==> config.mk <==
export PLATFORM = asap7
export DESIGN_NAME = cacheline_burst_responder
export DESIGN_NICKNAME = d
export VERILOG_FILES = /design/src/rtl/cacheline_burst_responder.sv
export SDC_FILE = /design/constraint.sdc
export NUM_CORES = 2
export LEC_CHECK = 0
export ABC_CLOCK_PERIOD_IN_PS = 255
export BUFFER_PORTS_ARGS = -buffer_cell BUFx4_ASAP7_75t_R
export CAP_MARGIN = 20
export CORE_MARGIN = 0.5
export CORE_UTILIZATION = 31
export CORNER = TC
export DETAILED_ROUTE_END_ITERATION = 16
export GPL_ROUTABILITY_DRIVEN = 0
export PLACE_DENSITY = 0.51
export SETUP_SLACK_MARGIN = 2.0
export SYNTH_ARGS = -nofsm -noshare
export SYNTH_HDL_FRONTEND = slang
export SYNTH_SLANG_ARGS = --single-unit
==> constraint.sdc <==
# times in ps, capacitances in fF
create_clock -name clk -period 255 [get_ports clk]
set_input_delay 25.5 -clock clk [delete_from_list [all_inputs] [get_ports clk]]
set_output_delay 25.5 -clock clk [all_outputs]
set_load 5 [all_outputs]
==> src/rtl/cacheline_burst_responder.sv <==
// Memory-side responder for the cache's 256-bit downward port. Takes one line
// read or write at a time and moves it over a 64-bit burst bus, BEATS beats
// per line, then pulses dfp_resp for one cycle.
module cacheline_burst_responder #(
  parameter int BEAT_WIDTH  = 64,
  parameter int BEATS       = 4,
  parameter int LINE_WIDTH  = 256,
  parameter int OFFSET_BITS = 5
) (
  input  logic                  clk,
  input  logic                  rst,
  input  logic [31:0]           dfp_addr,
  input  logic                  dfp_read,
  input  logic                  dfp_write,
  input  logic [LINE_WIDTH-1:0] dfp_wdata,
  output logic [LINE_WIDTH-1:0] dfp_rdata,
  output logic                  dfp_resp,
  output logic [31:0]           bmem_addr,
  output logic                  bmem_read,
  output logic                  bmem_write,
  output logic [BEAT_WIDTH-1:0] bmem_wdata,
  input  logic                  bmem_ready,
  input  logic [BEAT_WIDTH-1:0] bmem_rdata,
  input  logic                  bmem_rvalid
);

  localparam int CNT_W = (BEATS > 1) ? $clog2(BEATS) : 1;
  localparam logic [CNT_W-1:0] LAST_BEAT = CNT_W'(BEATS - 1);

  // A line must split into a whole number of beats with no leftover bits.
  if (LINE_WIDTH != BEAT_WIDTH * BEATS) begin : g_bad_geometry
    $error("LINE_WIDTH must equal BEAT_WIDTH*BEATS");
  end

  typedef enum logic [2:0] {
    IDLE,
    WR_BURST,
    RD_CMD,
    RD_BURST,
    RESP
  } state_e;

  state_e                state_q;
  logic [CNT_W-1:0]      cnt_q;
  logic [LINE_WIDTH-1:0] wline_q;      // line being written, latched at accept
  logic [LINE_WIDTH-1:0] rline_q;      // read beats collected so far
  logic [LINE_WIDTH-1:0] rline_d;
  logic [LINE_WIDTH-1:0] dfp_rdata_q;
  logic                  dfp_resp_q;
  logic [31:0]           bmem_addr_q;
  logic                  bmem_read_q;
  logic                  bmem_write_q;
  logic [BEAT_WIDTH-1:0] bmem_wdata_q;

  logic [31:0]           line_addr;
  logic [CNT_W-1:0]      cnt_inc;
  logic                  unused_offset_bits;

  // Bursts always start on a line boundary; the offset bits are dropped.
  assign line_addr          = {dfp_addr[31:OFFSET_BITS], {OFFSET_BITS{1'b0}}};
  assign unused_offset_bits = ^dfp_addr[OFFSET_BITS-1:0];
  assign cnt_inc            = cnt_q + CNT_W'(1);

  // Read line with the incoming beat merged into the current slot.
  always_comb begin
    // NOTE: assign a full default before the partial update so no latch is inferred.
    rline_d = rline_q;
    rline_d[BEAT_WIDTH*cnt_q +: BEAT_WIDTH] = bmem_rdata;
  end

  // Transaction FSM with all bus-facing outputs registered.
  always_ff @(posedge clk) begin
    if (rst) begin
      state_q      <= IDLE;
      cnt_q        <= '0;
      // NOTE: the line buffers are ordinary flops, so clearing them on reset is cheap and keeps aborted data from lingering.
      wline_q      <= '0;
      rline_q      <= '0;
      dfp_rdata_q  <= '0;
      dfp_resp_q   <= 1'b0;
      bmem_addr_q  <= '0;
      bmem_read_q  <= 1'b0;
      bmem_write_q <= 1'b0;
      bmem_wdata_q <= '0;
    end else begin
      // NOTE: non-blocking assignments so every branch sees the pre-edge state.
      dfp_resp_q <= 1'b0;
      case (state_q)
        IDLE: begin
          // A write wins over a simultaneous read; a held read is taken later.
          if (dfp_write) begin
            bmem_addr_q  <= line_addr;
            wline_q      <= dfp_wdata;
            bmem_wdata_q <= dfp_wdata[BEAT_WIDTH-1:0];
            bmem_write_q <= 1'b1;
            cnt_q        <= '0;
            state_q      <= WR_BURST;
          end else if (dfp_read) begin
            bmem_addr_q  <= line_addr;
            bmem_read_q  <= 1'b1;
            cnt_q        <= '0;
            state_q      <= RD_CMD;
          end
        end
        WR_BURST: begin
          if (bmem_ready) begin
            if (cnt_q == LAST_BEAT) begin
              bmem_write_q <= 1'b0;
              cnt_q        <= '0;
              dfp_resp_q   <= 1'b1;
              state_q      <= RESP;
            end else begin
              bmem_wdata_q <= wline_q[BEAT_WIDTH*cnt_inc +: BEAT_WIDTH];
              cnt_q        <= cnt_inc;
            end
          end
        end
        RD_CMD: begin
          if (bmem_ready) begin
            bmem_read_q <= 1'b0;
            cnt_q       <= '0;
            state_q     <= RD_BURST;
          end
        end
        RD_BURST: begin
          if (bmem_rvalid) begin
            rline_q <= rline_d;
            if (cnt_q == LAST_BEAT) begin
              dfp_rdata_q <= rline_d;
              cnt_q       <= '0;
              dfp_resp_q  <= 1'b1;
              state_q     <= RESP;
            end else begin
              cnt_q <= cnt_inc;
            end
          end
        end
        RESP: begin
          // Requests are not sampled here so a held request is not serviced twice.
          state_q <= IDLE;
        end
        default: begin
          state_q <= IDLE;
        end
      endcase
    end
  end

  assign dfp_rdata  = dfp_rdata_q;
  assign dfp_resp   = dfp_resp_q;
  assign bmem_addr  = bmem_addr_q;
  assign bmem_read  = bmem_read_q;
  assign bmem_write = bmem_write_q;
  assign bmem_wdata = bmem_wdata_q;

endmodule

==> reports/qor_table.md <==
| Parameter | Reported | Unit |
|:---|:---|:---|
| Flip-flop and latch count after synthesis | 803 | - |
| Fin util | 44.48 | % |
| Cell-by-cell trace of the critical path | BUFx3 -> NAND2x1 -> OR3x2 -> BUFx6f -> BUFx24 -> NAND2x1 -> OA211x2 | - |
| Average instance area after synthesis | 0.1326 | µm² |
| Root Buffer Master | BUFx8_ASAP7_75t_R | - |
| Violated checks | setup timing | - |
| TritonCTS buffer count | 47 | - |
| Worst setup path category | reg -> reg | - |
| Num ports | 713 | - |
| Top cells by area in the synthesized netlist | DFFHQNx1_ASAP7_75t_R, NAND2x1_ASAP7_75t_R, AOI21x1_ASAP7_75t_R | - |
| Top cell family by delay on the critical path | buffers and inverters | - |
| Number of max-cap violations | 0 | - |
| IO Port Bufs | 702 | - |
| Total iterations of the first detailed-routing run | 4 | - |
| Cell repeated most along the worst path | NAND2x1_ASAP7_75t_R | - |
| Kind of start point of the critical path | register | - |
| Top fanout value on the critical path | 43 | - |
| DPL Wire Length | 10,390 | µm |
| Result of the run | complete, but fails checks | - |
| Placed standard-cell area | 583.1 | µm² |
| Final Max Tran Viols | 0 | - |
| Reg clk slew, reported paths | 19 | ps |
| Number of cells produced by synthesis | 3,783 | - |
| Most common cell after layout, fill and taps aside | BUFx2_ASAP7_75t_R | - |
| Critical path required time | 340 | ps |
| Storage cell area | 234.2 | µm² |
| Clock latency of the later-clocked register in the worst-skew pair | 110 | ps |
| Slowest CP cell | DFFHQNx2_ASAP7_75t_R | - |
| Post-route cell area | 714.0 | µm² |
| Syn Std Cell Area | 501.6 | µm² |
| Sequential element share of the synthesized area | 46.68 | % |
| Remaining antenna violation count | 0 | - |
| Number of nets at the end of the flow | 6,042 | - |
| Largest net degree at the start of global routing | 119 | - |
| Core Box Area | 1605 | µm² |
| Initial Util | 31.25 | % |
| Area growth syn-to-layout | 42.34 | % |
| Detailed-routing wirelength on M2 | 6322 | µm |
| TritonCTS Sinks | 803 | - |
| Arrival time at the worst endpoint | 384 | ps |
| Yosys cell types | 29 | - |
| Post-synth top area share | 46.68 | % |
| Largest stage delay on the critical path | 65 | ps |
| Slew at the pin closest to its max-slew limit | 187.4 | ps |
| Overflow left after global routing | 0 | - |
| Fillcell total | 7,882 | - |
| Maximum achievable frequency | 3345 | MHz |
| Highest-count cells in the layout ignoring fill and taps | BUFx2_ASAP7_75t_R, DFFHQNx1_ASAP7_75t_R, BUFx4_ASAP7_75t_R, NAND2x1_ASAP7_75t_R, INVx1_ASAP7_75t_R | - |
| Unrepaired setup endpoints after global routing | yes | - |
| Via Count | 42,550 | - |
| Area of the multi-input gates | 222.4 | µm² |
| Clock skew | 13.90 | ps |
| Die area | 1700 | µm² |
| Total length of routed M3 wires | 7807 | µm |
| Minimum clock period | 298.9 | ps |
| TritonCTS clock tree | built | - |
| Relative slew slack | 41.45 | % |
| Post-route setup TNS | -19,608 | ps |
| Count of endpoints failing hold in the final timing report | 0 | - |
| Vertical extent of the die | 41.23 | µm |
| Power density over the cells | 17,520 | nW/µm² |
| Worst min-delay path class | in -> reg | - |
| Cell accounting for the most synthesized area | DFFHQNx1_ASAP7_75t_R | - |
| Overall routing resource usage | 10.40 | % |
| DR iter-0 viols | 707 | - |
| Final routed wire length divided by cell count | 2.626 | µm |
| Critical path capture point type | register | - |
| Antenna cells | 0 | - |
| Die X | 41.23 | µm |
| CP Buf/Inv Count | 3 | - |
| Setup violation total in the final timing report | 798 | - |
| Amount of wire on M4 after detailed routing | 1363 | µm |
| Tcrit/Tclk final | 117.2 | % |
| Worst supply voltage drop on vdd | 6591 | µV |
| Total number of H-tree levels | 2 | - |
| Leakage component of the power | 774.0 | nW |
| Synth warnings | 1 | - |
| Vias in the first global route | 37,540 | - |
| FP Rows | 148 | - |
| Proportion of layout cells with a drive suffix above 1 | 54.50 | % |
| Wire length of the first global-routing pass | 22,130 | µm |
| Drt total wl | 16,000 | µm |
| DRC viols | 0 | - |
| Vias per cell | 6.985 | - |
| Longest Clk Path Bufs | 3 | - |
| Final Worst Setup Slack | -43.93 | ps |
| Total power after layout | 12.51 | mW |
==> report_power, final <==
part	leakage [nW]	switching, mW	total [mW]	internal [mW]
clock	33.8	1.41	3.17	1.76
combinational	562	2.11	4.41	2.30
sequential	178	0.292	4.93	4.64
==> Yosys cell counts (all sizes together) <==
| library cell | instances |
|---|---|
| DFFHQN | 803 |
| NOR2 | 3 |
| OR4 | 2 |
| TIELO | 1 |
| OA211 | 294 |
| AOI21 | 317 |
| AOI211 | 2 |
| NAND2 | 485 |
| AOI22 | 64 |
| BUF | 343 |
| AO21 | 387 |
| INV | 421 |
| AND4 | 69 |
| OR3 | 5 |
| NAND3 | 2 |
| AND2 | 196 |
| AND5 | 5 |
| AND3 | 3 |
| AO32 | 65 |
| OR2 | 194 |
| OA21 | 122 |
==> cells by family after synthesis <==
group,share of synthesized area (%)
other,0.008720
AO/OA/AOI/OAI,26.88
AND/OR/NAND/NOR,17.13
flip-flops,46.68
buffers and inverters,9.298
==> repair_timing <==
item / 4_1_cts / 5_1_grt
gates cloned: 14 / 28
hold endpoints to repair: 653 / 188
pin swaps: 0 / 23
endpoints found under the setup margin: 809 / 814
hold buffers: 967 / 237
setup buffers: 13 / 33
resized for setup: 87 / 100
==> worst paths after layout <==
path / from / endpoint / slack [ps] / depth (start not counted)
setup / recovery: state_q[0] / wline_q[202] / -44 / 7
hold / removal: dfp_wdata[233] / wline_q[233] / 7 / 5
setup reg to reg: state_q[0] / wline_q[202] / -44 / 7
hold reg to reg: rline_q[113] / dfp_rdata[113] / 45 / 1
==> stage by stage <==
step	setup WS [ps]	instances	hold slack, ps
finish	-43.93	6092	7.014
global route	-52.37	6092	-0.3559
CTS	-31.67	5794	-24.51
detailed placement	-38.38	4714	51.93
global placement	-35.31	4714	51.73
floorplan	-30.77	3787	34.43
==> state kept, by name, summed over array words and instances (netlist names) <==
signal	flops
dfp_rdata	256
wline_q	256
rline_q	192
bmem_wdata	64
bmem_addr	27
state_q	3
cnt_q	2
bmem_read	1
bmem_write	1
dfp_resp	1
==> per-layer routing <==
metal / vias to the layer above / part of all wire, % / global-route usage (%)
M3: 2340 / 49 / 21.06
M7: - / 0 / 0
M6: 0 / 0 / 0
M4: 526 / 8.5 / 2.832
M5: 2 / 3.2 / 2.166
M2: 23360 / 40 / 24.56
M1: 16320 / - / -
==> area by class of cell <==
class	instances	share of cell area [%]
tie cells	5	0.03063
repair buffers	2191	28.80
clock buffers	80	2.965
flip-flops and latches	803	32.80
well taps	371	1.515
inverters	421	2.599
clock inverters	6	0.1348
multi-input cells	2215	31.15
==> worst register-to-register path: cells and delay by family, from the launching register on <==
kind                   cells  stage delay [ps]
DFF                        1               65
buffers and inverters      3               97
and+or+nand+nor            3               91
AOI/OAI and AO/OA          1               28
Power figures use the tool's default switching activity.
